<file path="src/rtl/sdram_port_arbiter.sv">
// Arbitrates the capture write FIFO and the display read FIFO onto a single SDRAM
// controller call/done handshake, and manages burst addresses and double-buffered frame banks.
module sdram_port_arbiter #(
  parameter int ADDR_W      = 18,
  parameter int BURST       = 8,
  parameter int FRAME_WORDS = 130560,
  parameter int TIMEOUT     = 4095
) (
  input  logic              clk,
  input  logic              rst_n,
  input  logic              en,
  input  logic              wr_req,
  input  logic              rd_req,
  input  logic              rd_urgent,
  input  logic              vsync,
  input  logic [1:0]        sd_done,
  output logic [1:0]        sd_call,
  output logic [ADDR_W:0]   sd_addr,
  output logic              wr_ack,
  output logic              rd_ack,
  output logic              wr_frame_done,
  output logic              busy,
  output logic              err_timeout
);

  localparam int CNT_W = $clog2(TIMEOUT + 1);
  localparam logic [ADDR_W-1:0] STEP      = ADDR_W'(BURST);
  localparam logic [ADDR_W-1:0] LAST_ADDR = ADDR_W'(FRAME_WORDS - BURST);
  localparam logic [CNT_W-1:0]  CNT_LAST  = CNT_W'(TIMEOUT - 1);

  typedef enum logic [1:0] {IDLE, WR_BUSY, RD_BUSY} state_t;
  typedef enum logic {GRANT_READ, GRANT_WRITE} grant_t;

  state_t            state;
  grant_t            last_grant;
  logic [ADDR_W-1:0] wr_addr;
  logic [ADDR_W-1:0] rd_addr;
  logic              wr_bank;
  logic              rd_bank;
  logic              vsync_pend;
  logic [CNT_W-1:0]  wait_cnt;

  logic              pick_wr;
  logic              pick_rd;
  logic [ADDR_W-1:0] rd_addr_now;
  logic              rd_bank_now;

  // Grant decision and the read start address seen by a grant in the same cycle as vsync.
  always_comb begin
    // NOTE: every always_comb output gets a default first so no path can infer a latch.
    pick_wr     = 1'b0;
    pick_rd     = 1'b0;
    rd_addr_now = rd_addr;
    rd_bank_now = rd_bank;
    if (en) begin
      if (rd_urgent && rd_req) begin
        pick_rd = 1'b1;
      end else if (wr_req && rd_req) begin
        pick_wr = (last_grant == GRANT_READ);
        pick_rd = (last_grant == GRANT_WRITE);
      end else begin
        pick_wr = wr_req;
        pick_rd = rd_req;
      end
    end
    if (vsync) begin
      rd_addr_now = '0;
      rd_bank_now = ~wr_bank;
    end
  end

  always_ff @(posedge clk or negedge rst_n) begin
    if (!rst_n) begin
      state         <= IDLE;
      last_grant    <= GRANT_READ;
      sd_call       <= 2'b00;
      sd_addr       <= '0;
      wr_addr       <= '0;
      rd_addr       <= '0;
      wr_bank       <= 1'b0;
      rd_bank       <= 1'b1;
      vsync_pend    <= 1'b0;
      wait_cnt      <= '0;
      wr_ack        <= 1'b0;
      rd_ack        <= 1'b0;
      wr_frame_done <= 1'b0;
      busy          <= 1'b0;
      err_timeout   <= 1'b0;
    end else begin
      // NOTE: sequential state uses non-blocking assignments so every register sees pre-edge values.
      wr_ack        <= 1'b0;
      rd_ack        <= 1'b0;
      wr_frame_done <= 1'b0;
      case (state)
        IDLE: begin
          if (vsync) begin
            rd_addr <= '0;
            rd_bank <= ~wr_bank;
          end
          if (pick_wr) begin
            state      <= WR_BUSY;
            sd_call    <= 2'b10;
            sd_addr    <= {wr_bank, wr_addr};
            last_grant <= GRANT_WRITE;
            busy       <= 1'b1;
            wait_cnt   <= '0;
          end else if (pick_rd) begin
            state      <= RD_BUSY;
            sd_call    <= 2'b01;
            sd_addr    <= {rd_bank_now, rd_addr_now};
            last_grant <= GRANT_READ;
            busy       <= 1'b1;
            wait_cnt   <= '0;
          end
        end
        WR_BUSY: begin
          // The read restart samples wr_bank before any toggle at this edge.
          if (vsync) begin
            rd_addr <= '0;
            rd_bank <= ~wr_bank;
          end
          if (sd_done[1]) begin
            state   <= IDLE;
            sd_call <= 2'b00;
            busy    <= 1'b0;
            wr_ack  <= 1'b1;
            if (wr_addr == LAST_ADDR) begin
              wr_addr       <= '0;
              wr_bank       <= ~wr_bank;
              wr_frame_done <= 1'b1;
            end else begin
              wr_addr <= wr_addr + STEP;
            end
          end else if (wait_cnt == CNT_LAST) begin
            state       <= IDLE;
            sd_call     <= 2'b00;
            busy        <= 1'b0;
            err_timeout <= 1'b1;
          end else begin
            wait_cnt <= wait_cnt + 1'b1;
          end
        end
        RD_BUSY: begin
          if (sd_done[0]) begin
            state      <= IDLE;
            sd_call    <= 2'b00;
            busy       <= 1'b0;
            rd_ack     <= 1'b1;
            vsync_pend <= 1'b0;
            if (vsync_pend || vsync || rd_addr == LAST_ADDR) begin
              rd_addr <= '0;
              rd_bank <= ~wr_bank;
            end else begin
              rd_addr <= rd_addr + STEP;
            end
          end else begin
            if (vsync) vsync_pend <= 1'b1;
            if (wait_cnt == CNT_LAST) begin
              state       <= IDLE;
              sd_call     <= 2'b00;
              busy        <= 1'b0;
              err_timeout <= 1'b1;
            end else begin
              wait_cnt <= wait_cnt + 1'b1;
            end
          end
        end
        default: begin
          state   <= IDLE;
          sd_call <= 2'b00;
          busy    <= 1'b0;
        end
      endcase
    end
  end

endmodule

</file>
<file path="config.mk">
export PLATFORM = ihp-sg13g2
export DESIGN_NAME = sdram_port_arbiter
export DESIGN_NICKNAME = d
export VERILOG_FILES = /design/src/rtl/sdram_port_arbiter.sv
export SDC_FILE = /design/constraint.sdc
export NUM_CORES = 1
export LEC_CHECK = 0
export ABC_AREA = 0
export BUFFER_PORTS_ARGS = -buffer_cell sg13g2_buf_4
export CORE_MARGIN = 24
export CORE_UTILIZATION = 46
export CTS_BUF_LIST = sg13g2_buf_8
export DETAILED_ROUTE_END_ITERATION = 8
export GPL_ROUTABILITY_DRIVEN = 0
export HOLD_SLACK_MARGIN = 0.08
export PLACE_DENSITY = 0.76
export RECOVER_POWER = 25
export SYNTH_ARGS = -nofsm -noshare
export SYNTH_HDL_FRONTEND = slang
export SYNTH_SLANG_ARGS = --single-unit
</file>
<file path="constraint.sdc">
create_clock -name clk -period 3 [get_ports clk]
set_input_delay 0.3 -clock clk [delete_from_list [all_inputs] [get_ports clk]]
set_output_delay 0.3 -clock clk [all_outputs]
set_load 0.02 [all_outputs]
</file>
Yosys cells after proc, flatten, opt, wreduce, memory -nomap -nowiden
Cells that the tools add are included.
{ "word_totals": {"out_inout_bits": 26, "in_bits": 9, "word_cells": 105, "regBits": 80} }
{ "op_classes": {"add_sub_neg": 3, "n_bitwise": 2, "n_reduce_logical": 19, "eq_ne": 10, "n_mux": 56} }
{ "op_table": {"columns": ["cell", "n"], "rows": [
  ["18-bit 2-to-1 mux", 4],
  ["12-bit 2-to-1 mux", 5],
  ["19-bit 2-to-1 mux", 2],
  ["18-bit by 4-bit adder with 18-bit output (second input constant)", 2],
  ["18-bit by 17-bit == test with 1-bit output (second input constant)", 2],
  ["12-bit case mux with 3 select lines", 1],
  ["18-bit case mux with 2 select lines", 1],
  ["1-bit 2-to-1 mux", 28],
  ["2-bit 2-to-1 mux", 10],
  ["12-bit by 1-bit adder with 12-bit output (second input constant)", 1],
  ["12-bit == test (second input constant)", 1],
  ["2-bit case mux with 3 select lines", 2],
  ["3-bit AND reduction", 3],
  ["2-bit inequality test (second input constant)", 4],
  ["2-bit AND reduction", 4],
  ["2-bit nonzero test", 4],
  ["1-bit case mux with 2 select lines", 2],
  ["4-bit AND reduction", 1],
  ["3-bit inequality test (second input constant)", 1],
  ["1-bit case mux with 3 select lines", 1],
  ["3-bit nonzero test", 1],
  ["2-bit by 1-bit == test with 1-bit output (second input constant)", 1],
  ["2-bit == test (second input constant)", 1],
  ["1-bit logical AND", 2],
  ["4 further kinds", 6]
]} }

Depth between registers and ports, before layout
Gate-level depths: netlist (run 1).
{ "depth": {"depth_word": 7, "depth_mapped": 9, "depth_no_buf": 5} }

Worst setup path after synthesis (run 1)
Ideal clock, no wire load.
{ "synth_path": {"path_type": "reg-to-reg", "from": "reg rd_addr[4]", "to": "reg rd_bank", "synth_period_minus_slack_ps": 1211, "stages_incl_launch_ff": 9, "arrival_ps": 1089, "path_buffers": 3, "setup_time_ps": 122, "setup_slack_ps": 1789, "required_time_ps": 2878, "cell_sequence": "dfrbpq_1 -> buf_8 -> and4_1 -> buf_8 -> and2_1 -> buf_2 -> nand4_1 -> a21oi_2 -> mux2_1"} }
{ "synth_between": {"elab_chain_cells": 4} }
{ "synth_lines": {"columns": ["item", "line_no", "source"], "rows": [
  ["start, declared", "37", "logic [ADDR_W-1:0] rd_addr;"],
  ["start signal, assigned", "154", "rd_addr <= rd_addr + STEP;"],
  ["18-bit by 17-bit == test with 1-bit output", "150", "if (vsync_pend || vsync || rd_addr == LAST_ADDR) begin"],
  ["1-bit logical OR", "150", null],
  ["2-bit inequality test (no source line)", null, null],
  ["3-bit AND reduction (no source line)", null, null],
  ["end signal, assigned", "98", "rd_bank <= ~wr_bank;"],
  ["end signal, assigned", "120", "rd_bank <= ~wr_bank;"],
  ["end signal, assigned", "152", "rd_bank <= ~wr_bank;"],
  ["end, declared", "39", "logic rd_bank;"]
]} }
Every way passes these cells.
A chain may end at the register's enable or synchronous reset.

Final worst setup path (run 1)
{ "layout_path": {"from": "reg state[1]", "to": "reg wait_cnt[7]"} }
{ "layout_between": {"elab_chain_cells": 3, "elab_cells_between_ends": 9, "classes_between": "eq/ne (5); mux (1); reduce/logical (3)"} }
{ "layout_lines": {"columns": ["item", "line_no", "source"], "rows": [
  ["start, declared", "34", "state_t state;"],
  ["start signal, assigned", "74", "state <= IDLE;"],
  ["start signal, assigned", "101", "state <= WR_BUSY;"],
  ["start signal, assigned", "108", "state <= RD_BUSY;"],
  ["2-bit by 1-bit == test with 1-bit output (tied with other cells)", "94", "case (state)"],
  ["2-bit inequality test (no source line) (tied with other cells)", null, null],
  ["4-bit AND reduction (no source line)", null, null],
  ["end signal, assigned", "140", "wait_cnt <= wait_cnt + 1'b1;"],
  ["end signal, assigned", "164", "wait_cnt <= wait_cnt + 1'b1;"],
  ["end, declared", "41", "logic [CNT_W-1:0] wait_cnt;"]
]} }
Parallel ways exist; a longest one is shown, timed or not.

==> summary.md, run 1 <==
| Metric | Value |
|---|---|
| Final setup TNS | 0 ns |
| Combinational share of power | 0.112 |
| Critical path origin | state[1] |
| Mapped Area | around 7500 sq um |
| Drt drc | 0 |
| Layout cell share with drive strength beyond 1 | 0.126 |
| Area grow syn2layout | 9.49% |
| Initial antenna violation count | 0 |
| CP endpoint | wait_cnt[7] |
| RR Endpoint | wait_cnt[7] |
| Vias in the first global route | 3180 |
| Tcrit/Tclk final | 0.540 |
| Crit. End Element | register |
| Clk sink count | 77 |
| DR WL Metal4 | approximately 550 um |
| First-pass GRT wire length | 20400 um |
| Tmin final | about 1.6 ns |
| Compound-gate portion of the synthesized area | 0.102 |
| FF-to-FF path depth | 6 |
| Area of the multi-input gates | 3160 sq um |
| Worst min-delay path class | register to register |
| Final setup fails | 0 |
| Diode count | 0 |
| Clock Path Buffers | 2 |
| Max-fanout violation count | 1 |
| Clock transition at path regs | 0.03 ns |
| DRT Pass-1 Iters | 5 |
| Register area share after synthesis | 0.505 |
| GRT overflow | 0 |
| Status | finished with violations |
| TritonCTS Buffers | 17 |
| Storage cell area | between 3000 and 4000 sq um |
| Sequential Power Share | 0.620 |
| Via count | 3203 |
| Clk pwr share | 0.268 |
| Leading cell type in the layout, fill and taps excluded | dfrbpq_1 |
| Clock skew | between 0.006 and 0.007 ns |
| Commonest non-fill, non-tap cells in the layout | dfrbpq_1 (77), buf_4 (34), inv_1 (30), nand3_1 (30), mux2_1 (29) |
| Post-Syn Instances | 429 |
| Resized cells post-CTS | 0 |
| Required @ worst endpoint | 3.10 ns |
| Largest family of logic cells by synthesized area | simple AND/OR/NAND/NOR gates |
| Largest net degree at the start of global routing | 17 |
| CTS tree | done |
| # Taps | 0 |
| Worst-margin pin slew | 0.380 ns |
| Routed wire length | roughly 12000 um |
| HPWL after detailed placement | just under 10000 um |
| DP Cell Count | roughly 460 |
| Worst slew margin | 0.848 |
| Clk Latency, worst-skew pair | 0.23 ns |
| Vias/cell | roughly 6.7 |
| Final Hold Fails | 0 |
| Critical path arrival | 1.72 ns |
| CTS Root Cell | buf_8 |
| R2R Setup Slk | ~1.4 ns |
| RSZ-0062 raised after global routing | no |
| Simple-gate share of the synthesized area | 0.216 |
| Metal3 wire length | around 5200 um |
| Kind of critical path | register to register |
| GRT Total Usage | 0.0574 |
| Die height | 175 um |
| Post-CTS setup buffers | 0 |
| Number of I/O pins | 35 |
| Crit start category | register |
| Max Cap Viol | 0 |
| Fill count | 898 |
| Seq cells post-synth | 77 |
| Sw Ratio | 0.186 |
| Final cell count without fillers | roughly 480 |
| Pins over their slew limit | 0 |
| Cts hold-fix bufs | 0 |
| Worst VDD drop | between 2000 and 2500 uV |
| Detailed Route Iter0 Violations | 271 |
| Reg2reg start | state[1] |
| Post-synthesis mux area share | 0.0704 |
| Row count | 33 |
| Power per cell area | 307 nW/um^2 |
| Die Area | 30800 sq um |
| Core Area | 15900 sq um |
| Wirelength per Cell | 26.1 um |
| Net Sw Power | ~470 uW |
| Max Fclk | about 600 MHz |
| Synth cell types | 35 |
| Routed Metal2 length | 6700 um |
| Post-synthesis xor/xnor area fraction | 0.0350 |
| Syn Nets | between 400 and 500 |
| Initial Utilization | 0.471 |
| Die width | about 180 um |
| Nets | 485 |
| Avg Synthesized Cell Area | ~17 sq um |
| Yosys Warn Count | 1 |
| Largest fanout on the critical path | 8 |
| H-Tree Level Count | 4 |
| Leak Pwr | 0.523 uW |
| ANT nets after route | 0 |
| Violated checks | max-fanout violations |
| Internal power | around 2000 uW |
| Number of buffers added on ports | 34 |
[through the flow]
stage                     worst slack [ns]  hold slack, ns  instance area [sq um]  power (uW)   util
final                                 1.38           0.291                   8180        2510  0.516
after detailed placement              1.37           0.285                   7770        1850  0.490
after global routing                  1.20           0.307                   8180        2610  0.516
after global placement                1.45           0.269                   7770        1840  0.490
after floorplan                       1.79           0.266                   7480        1760      -
after CTS                             1.40           0.265                   8190        2530  0.516
[cell usage after synthesis (all sizes together)]
| library cell | instances | share of area |
|---|---|---|
| nor4 | 4 | 0.0073 |
| mux2 | 29 | 0.070 |
| nand2b | 10 | 0.012 |
| nand3 | 30 | 0.036 |
| a22oi | 12 | 0.017 |
| and3 | 7 | 0.012 |
| nor3 | 6 | 0.0092 |
| or3 | 3 | 0.0051 |
| nor2 | 30 | 0.030 |
| buf | 32 | 0.052 |
| inv | 27 | 0.020 |
| nand4 | 12 | 0.017 |
| a21oi | 25 | 0.032 |
| and2 | 10 | 0.012 |
| xor2 | 9 | 0.017 |
| nand3b | 7 | 0.012 |
| a21o | 5 | 0.0085 |
| nor2b | 17 | 0.021 |
| dfrbpq | 77 | 0.50 |
| or4 | 1 | 0.0019 |
| a221oi | 6 | 0.012 |
| o21ai | 27 | 0.033 |
| xnor2 | 9 | 0.017 |
| or2 | 1 | 0.0012 |
| and4 | 6 | 0.012 |
| nand2 | 27 | 0.026 |
[layout make-up]
type / count / area share
clock inverter: 3 / 0.00200
timing repair buffer: 60 / 0.0836
clock buffer: 17 / 0.0490
sequential: 77 / 0.461
inverter: 27 / 0.0180
multi-input combinational: 293 / 0.387
[cell families after synthesis]
logic type      Yosys count
flops                    77
mux                      29
compound gates           75
xor+xnor                 18
simple gates            171
buf+inv                  59
[sequential cells by signal, indices dropped and copies added, names as in the netlist, 2 cells and up]
name      flops
sd_addr      19
rd_addr      18
wr_addr      15
wait_cnt     12
sd_call       2
state         2
[worst max-delay path, cell delays in order (launching register included)]
cell and delay, ns:
dfrbpq_1 0.21, buf_1 0.17, nor2b_2 0.21, a22oi_1 0.26, a221oi_1 0.39, nand3_1 0.16, a21oi_1 0.10
[power by group through the flow]
stage	sequential (uW)	clock, uW	combinational (uW)
floorplan	1570	0	191
global placement	1570	0	276
detailed placement	1570	0	283
CTS	1560	688	285
global route	1570	730	311
finish	1560	674	281
[worst min-delay path by stage]
stage,from,end,slack (ns),cells after the start
after floorplan,wr_addr[6],wr_addr[6],0.27,1
after global placement,state[1],state[0],0.27,1
after detailed placement,err_timeout,err_timeout,0.29,2
after CTS,rst_n,wr_addr[5],0.26,1
after global routing,sd_done[1],state[0],0.31,3
final,state[1],state[0],0.29,1
[per-layer routing]
metal | track usage | vias to the layer above | part of all wire
Metal4 | 0 | 0 | 0.044
Metal2 | 0.150 | 1458 | 0.54
Metal5 | 0 | - | 0
Metal1 | - | 1641 | -
Metal3 | 0.0869 | 104 | 0.42
(Power assumes the default switching activity.)
==> inputs of run 2 (changes only) <==
--- a/config.mk
+++ b/config.mk
@@ -13,7 +13,7 @@
 export DETAILED_ROUTE_END_ITERATION = 8
 export GPL_ROUTABILITY_DRIVEN = 0
 export HOLD_SLACK_MARGIN = 0.08
-export PLACE_DENSITY = 0.76
+export PLACE_DENSITY = 0.79
 export RECOVER_POWER = 25
 export SYNTH_ARGS = -nofsm -noshare
 export SYNTH_HDL_FRONTEND = slang
==> constraint.sdc (replaced) <==
create_clock -name clk -period 1.46 [get_ports clk]
set_input_delay 0.146 -clock clk [delete_from_list [all_inputs] [get_ports clk]]
set_output_delay 0.146 -clock clk [all_outputs]
set_load 0.02 [all_outputs]
==> summary.md, run 2 (synthesis gave the netlist of run 1 again) <==
| Metric | Value |
|---|---|
| CP max stage delay | 0.35 ns (-0.04 ns) |
| Largest net degree at the start of global routing | 17 (unchanged) |
| Hold Path Origin | vsync |
| Pins over their slew limit | 0 (unchanged) |
| Number of buffers added on ports | 34 (unchanged) |
| Critical-path cell list | buf_1 > nor2_1 > a22oi_1 > a221oi_1 > nand3_1 > a21oi_1 |
| Cts hold-fix bufs | 0 (unchanged) |
| Initial antenna violation count | 0 (unchanged) |
| # Taps | 0 (unchanged) |
| Final setup TNS | 0 ns (unchanged) |
| Worst VDD drop | 6510 uV (+190%) |
| Worst min-delay path class | primary input to register |
| Die height | 175 um (unchanged) |
| Number of I/O pins | 35 (unchanged) |
| Routed wire length | 13100 um (+5.4%) |
| TritonCTS Buffers | 17 (unchanged) |
| R2R Setup Slk | 0.09 ns (-1.29 ns) |
| Vias/cell | 6.72 (+0.11%) |
| Nets | 501 (+3.3%) |
| GRT Total Usage | 0.0600 (+0.00265) |
| Tmin final | 1.37 ns (-0.250 ns) |
| Max Cap Viol | 0 (unchanged) |
| Die Area | 30800 sq um (unchanged) |
| Metal3 wire length | 5290 um (+1.4%) |
| Drt drc | 0 (unchanged) |
| Layout cell share with drive strength beyond 1 | 0.130 (+0.00403) |
| Clock transition at path regs | 0.03 ns (about the same) |
| First-pass GRT wire length | 21300 um (+4.6%) |
| Critical path origin | state[1] |
| ANT nets after route | 0 (unchanged) |
| Largest fanout on the critical path | 6 (-2) |
| Kind of critical path | register to register |
| Required @ worst endpoint | 1.56 ns (-1.54 ns) |
| Clock skew | 0.00454 ns (-0.00166 ns) |
| Leak Pwr | 0.519 uW (-0.77%) |
| Dpl ws | 0.141 ns (-1.23 ns) |
| Wirelength per Cell | 26.7 um (+2.0%) |
| Die width | 175 um (unchanged) |
| Vias in the first global route | 3355 (+5.5%) |
| Top reg by flops | sd_addr |
| Routed Metal2 length | 7160 um (+6.9%) |
| Clk Latency, worst-skew pair | 0.22 ns (about the same) |
| CTS Root Cell | buf_8 |
| Core Area | 15900 sq um (unchanged) |
| H-Tree Level Count | 4 (unchanged) |
| Crit. End Element | register |
| Detailed Route Iter0 Violations | 245 (-9.6%) |
| GRT overflow | 0 (unchanged) |
| Final Hold Fails | 0 (unchanged) |
| Worst slew margin | 0.844 (-0.00445) |
| RSZ-0062 raised after global routing | no |
| HPWL after detailed placement | 10100 um (+4.6%) |
| Status | finished with violations |
| Leading cell type in the layout, fill and taps excluded | dfrbpq_1 |
| Row count | 33 (unchanged) |
| Largest regs | sd_addr: 19 flops, rd_addr: 18 flops, wr_addr: 15 flops |
| RR Endpoint | wait_cnt[7] |
| Reg2reg start | state[1] |
| Max Fclk | 730 MHz (+18%) |
| Crit start category | register |
| Clock Path Buffers | 2 (unchanged) |
| Critical path arrival | 1.47 ns (-0.25 ns) |
| Max-fanout violation count | 1 (unchanged) |
| Slack of the critical path | 0.0906 ns (-1.29 ns) |
| Resized cells post-CTS | 0 (unchanged) |
| Area grow syn2layout | 11.1% |
| Final cell count without fillers | 493 (+3.4%) |
| Design Power | 5190 uW (+110%) |
| Clk sink count | 77 (unchanged) |
| Worst path slowest cell | a221oi_1 |
| Diode count | 0 (unchanged) |
| FF-to-FF path depth | 6 (unchanged) |
| DRT Pass-1 Iters | 4 (-1) |
| Initial Utilization | 0.471 (unchanged) |
| Largest register FFs | 19 (unchanged) |
| Final setup fails | 0 (unchanged) |
| Tcrit/Tclk final | 0.938 (+0.398) |
| Power per cell area | 625 nW/um^2 (+100%) |
| CTS tree | done |
| CP endpoint | wait_cnt[7] |
| Violated checks | max-fanout violations |
| DR WL Metal4 | 662 um (+19%) |
| Worst-margin pin slew | 0.391 ns (+0.0112 ns) |
| DP Cell Count | 473 (+3.5%) |
| Post-CTS setup buffers | 0 (unchanged) |
| Via count | 3314 (+3.5%) |
| Commonest non-fill, non-tap cells in the layout | dfrbpq_1 (77), buf_1 (38), buf_4 (33), inv_1 (30), nand3_1 (30) |
[run 2: cell count changes in the layout (fill, tap and decap cells not counted)]
cell / change
and4_1: -1
and4_2: +1
buf_1: +13
buf_2: +4
buf_4: -1
[run 2: layout make-up]
cell class | instances | area [sq um]
multi-input combinational | 293 | 3170
inverter | 27 | 147
clock buffer | 17 | 401
timing repair buffer | 76 | 800
clock inverter | 3 | 16.3
sequential | 77 | 3770
fill | 875 | 7560
[run 2: worst min path at each step]
stage | end | slack [ns] | cells after the start
2_1_floorplan | busy | 0.24 | 0
3_3_place_gp | err_timeout | 0.28 | 2
3_5_place_dp | err_timeout | 0.29 | 2
4_1_cts | wr_addr[4] | 0.12 | 1
5_1_grt | state[0] | 0.15 | 3
6_report | vsync_pend | 0.15 | 3
[run 2: per-stage QoR]
stage | instance area (sq um) | util | hold slack, ns
CTS | 8310 | 0.524 | 0.122
floorplan | 7480 | - | 0.243
detailed placement | 7890 | 0.497 | 0.287
global route | 8300 | 0.523 | 0.148
finish | 8300 | 0.523 | 0.150
global placement | 7890 | 0.497 | 0.276
[run 2: routing by layer]
metal / up-vias / GRT usage / share of wire
Metal2: 1518 / 0.163 / 0.55
Metal3: 117 / 0.0846 / 0.40
Metal5: - / 0 / 0.0024
Metal4: 2 / 0.00146 / 0.050
Metal1: 1677 / - / -
[run 2: worst max-delay path, delay by kind of cell (launching register included)]
family	cells	cell delay, ns
buf+inv	1	0.13
flops	1	0.20
compound gates	3	0.61
simple gates	2	0.31
[run 2: report_power, final]
part / internal [uW] / switching (uW) / total, uW
clock: 852 / 535 / 1390
sequential: 3090 / 112 / 3200
combinational: 275 / 326 / 601
total: 4220 / 972 / 5190
==> inputs of run 3 (changes only) <==
--- a/config.mk
+++ b/config.mk
@@ -13,8 +13,8 @@
 export DETAILED_ROUTE_END_ITERATION = 8
 export GPL_ROUTABILITY_DRIVEN = 0
 export HOLD_SLACK_MARGIN = 0.08
-export PLACE_DENSITY = 0.79
-export RECOVER_POWER = 25
+export PLACE_DENSITY = 0.65
+export RECOVER_POWER = 50
 export SYNTH_ARGS = -nofsm -noshare
 export SYNTH_HDL_FRONTEND = slang
 export SYNTH_SLANG_ARGS = --single-unit
==> summary.md, run 3 (synthesis gave the netlist of run 1 again) <==
| Metric | Value |
|---|---|
| Largest net degree at the start of global routing | 17 (unchanged) |
| Commonest non-fill, non-tap cells in the layout | dfrbpq_1 (77), buf_1 (56), inv_1 (30), nand3_1 (30), mux2_1 (29) |
| Net Sw Power | 960 uW (-1.3%) |
| HPWL after detailed placement | 10100 um (+0.38%) |
| DRT Pass-1 Iters | 4 (unchanged) |
| Critical path arrival | 1.43 ns (-0.04 ns) |
| Final Hold Fails | 0 (unchanged) |
| Worst-margin pin slew | 0.376 ns (-0.0152 ns) |
| Die width | 175 um (unchanged) |
| Worst slew margin | 0.850 (+0.00608) |
| # Taps | 0 (unchanged) |
| Sw Ratio | 0.186 (-0.00144) |
| Largest fanout on the critical path | 8 (+2) |
| Max Fclk | 757 MHz (+3.7%) |
| Metal3 global-route usage | 0.0944 (+0.00980) |
| Routed wire length | 13000 um (-1.3%) |
| Leak Pwr | 0.516 uW (-0.69%) |
| Combinational share of power | 0.112 (-0.004) |
| Vias/cell | 6.43 (-4.4%) |
| Max-fanout violation count | 1 (unchanged) |
| Buf+Inv Stages, Crit Path | 0 (-1) |
| Final setup TNS | 0 ns (unchanged) |
| Top reg by flops | sd_addr |
| Clock transition at path regs | 0.03 ns (about the same) |
| Layout cell share with drive strength beyond 1 | 0.102 (-0.0274) |
| Core Area | 15900 sq um (unchanged) |
| Clock skew | 0.00378 ns (-0.000754 ns) |
| Row count | 33 (unchanged) |
| ANT nets after route | 0 (unchanged) |
| CTS Root Cell | buf_8 |
| Kind of critical path | register to register |
| Wirelength per Cell | 26.0 um (-2.3%) |
| TritonCTS Buffers | 17 (unchanged) |
| Clock Path Buffers | 2 (unchanged) |
| RSZ-0062 raised after global routing | no |
| Tcrit/Tclk final | 0.904 (-0.0336) |
| Number of I/O pins | 35 (unchanged) |
| Design Power | 5160 uW (-0.56%) |
| Internal power | 4200 uW (-0.38%) |
| Clk pwr share | 0.268 (about the same) |
| Busiest grt layer | Metal2 |
| H-Tree Level Count | 4 (unchanged) |
| Status | finished with violations |
| Die Area | 30800 sq um (unchanged) |
| Cell family with most CP delay | simple AND/OR/NAND/NOR gates |
| Initial Utilization | 0.471 (unchanged) |
| Detailed Route Iter0 Violations | 236 (-3.7%) |
| Crit. End Element | register |
| Critical-path cell list | and4_2 > and2_1 > nand4_1 > a21oi_2 > mux2_1 |
| First-pass GRT wire length | 20900 um (-1.9%) |
| CP max stage delay | 0.26 ns (-0.09 ns) |
| Clk Latency, worst-skew pair | 0.23 ns (about the same) |
| CTS tree | done |
| Leading cell type in the layout, fill and taps excluded | dfrbpq_1 |
| Crit start category | register |
| Max Cap Viol | 0 (unchanged) |
| Via count | 3200 (-3.4%) |
| Power per cell area | 626 nW/um^2 (+0.14%) |
| Initial antenna violation count | 0 (unchanged) |
| Tmin final | 1.32 ns (-0.0490 ns) |
| Violated checks | max-fanout violations |
| Worst path slowest cell | and4_2 |
| Nets | 506 (+1.0%) |
| Largest register FFs | 19 (unchanged) |
| Drt drc | 0 (unchanged) |
| Area grow syn2layout | 10.3% |
| Sequential Power Share | 0.620 (+0.003) |
| Diode count | 0 (unchanged) |
| Vias in the first global route | 3288 (-2.0%) |
| Worst min-delay path class | primary input to register |
| Pins over their slew limit | 0 (unchanged) |
| GRT Total Usage | 0.0596 (-0.000479) |
| Final setup fails | 0 (unchanged) |
| GR Util Metal4 | 0.00102 (-0.000438) |
| Number of buffers added on ports | 34 (unchanged) |
| Required @ worst endpoint | 1.57 ns (about the same) |
| Metal2 Use GR | 0.149 (-0.0145) |
| Clk sink count | 77 (unchanged) |
| GRT overflow | 0 (unchanged) |
| Worst VDD drop | 16000 uV (+150%) |
| Die height | 175 um (unchanged) |
| Largest regs | sd_addr: 19 flops, rd_addr: 18 flops, wr_addr: 15 flops |
## run 3: cell count changes in the layout (fill, tap and decap cells not counted), sizes merged
cell	change
buf	+5
## run 3: final timing paths
kind,startpoint,endpoint,slack [ns],depth (start not counted)
min in group asynchronous,rst_n,wr_addr[3],0.15,1
setup reg to reg,rd_addr[3],rd_bank,0.14,5
max in group asynchronous,rst_n,wait_cnt[0],0.74,3
setup / recovery,rd_addr[3],rd_bank,0.14,5
hold / removal,vsync,vsync_pend,0.14,3
hold reg to reg,err_timeout,err_timeout,0.29,2
## run 3: final cells by class
type / count / area (sq um)
sequential: 77 / 3770
timing repair buffer: 81 / 742
clock inverter: 3 / 16.3
fill: 902 / 7620
clock buffer: 17 / 401
inverter: 27 / 147
multi-input combinational: 293 / 3170
## run 3: worst reg2reg max path, stage delays in order, from the launching register on
cell	delay [ns]
dfrbpq_1	0.25
and4_2	0.26
and2_1	0.17
nand4_1	0.17
a21oi_2	0.17
mux2_1	0.19
## run 3: repair_timing
item                                    4_1_cts  5_1_grt
setup buffers                                 0        3
hold buffers                                  0        0
resized for setup                             0        1
endpoints found under the setup margin        0        3
## run 3: metrics by stage
| step | setup slack (ns) | area [sq um] | utilization | hold slack (ns) | cells |
|---|---|---|---|---|---|
| 5_1_grt | 0.0235 | 8240 | 0.520 | 0.147 | 498 |
| 4_1_cts | 0.0378 | 8320 | 0.525 | 0.0962 | 495 |
| 2_1_floorplan | 0.249 | 7480 | - | 0.243 | 429 |
| 3_3_place_gp | 0.0776 | 7910 | 0.498 | 0.287 | 475 |
| 6_report | 0.140 | 8240 | 0.520 | 0.144 | 498 |
| 3_5_place_dp | 0.0495 | 7910 | 0.498 | 0.290 | 475 |
## run 3: routing by layer
layer | routed length (um) | share of wire
Metal5 | 7 | 0.00054
Metal4 | 314 | 0.024
Metal2 | 6880 | 0.53
Metal3 | 5770 | 0.44
## run 3: power by group through the flow
stage / Clock [uW] / Combinational (uW) / Sequential [uW]
4_1_cts: 1420 / 602 / 3200
3_5_place_dp: 0 / 600 / 3230
3_3_place_gp: 0 / 594 / 3220
6_report: 1380 / 580 / 3200
2_1_floorplan: 0 / 393 / 3230
5_1_grt: 1510 / 639 / 3210
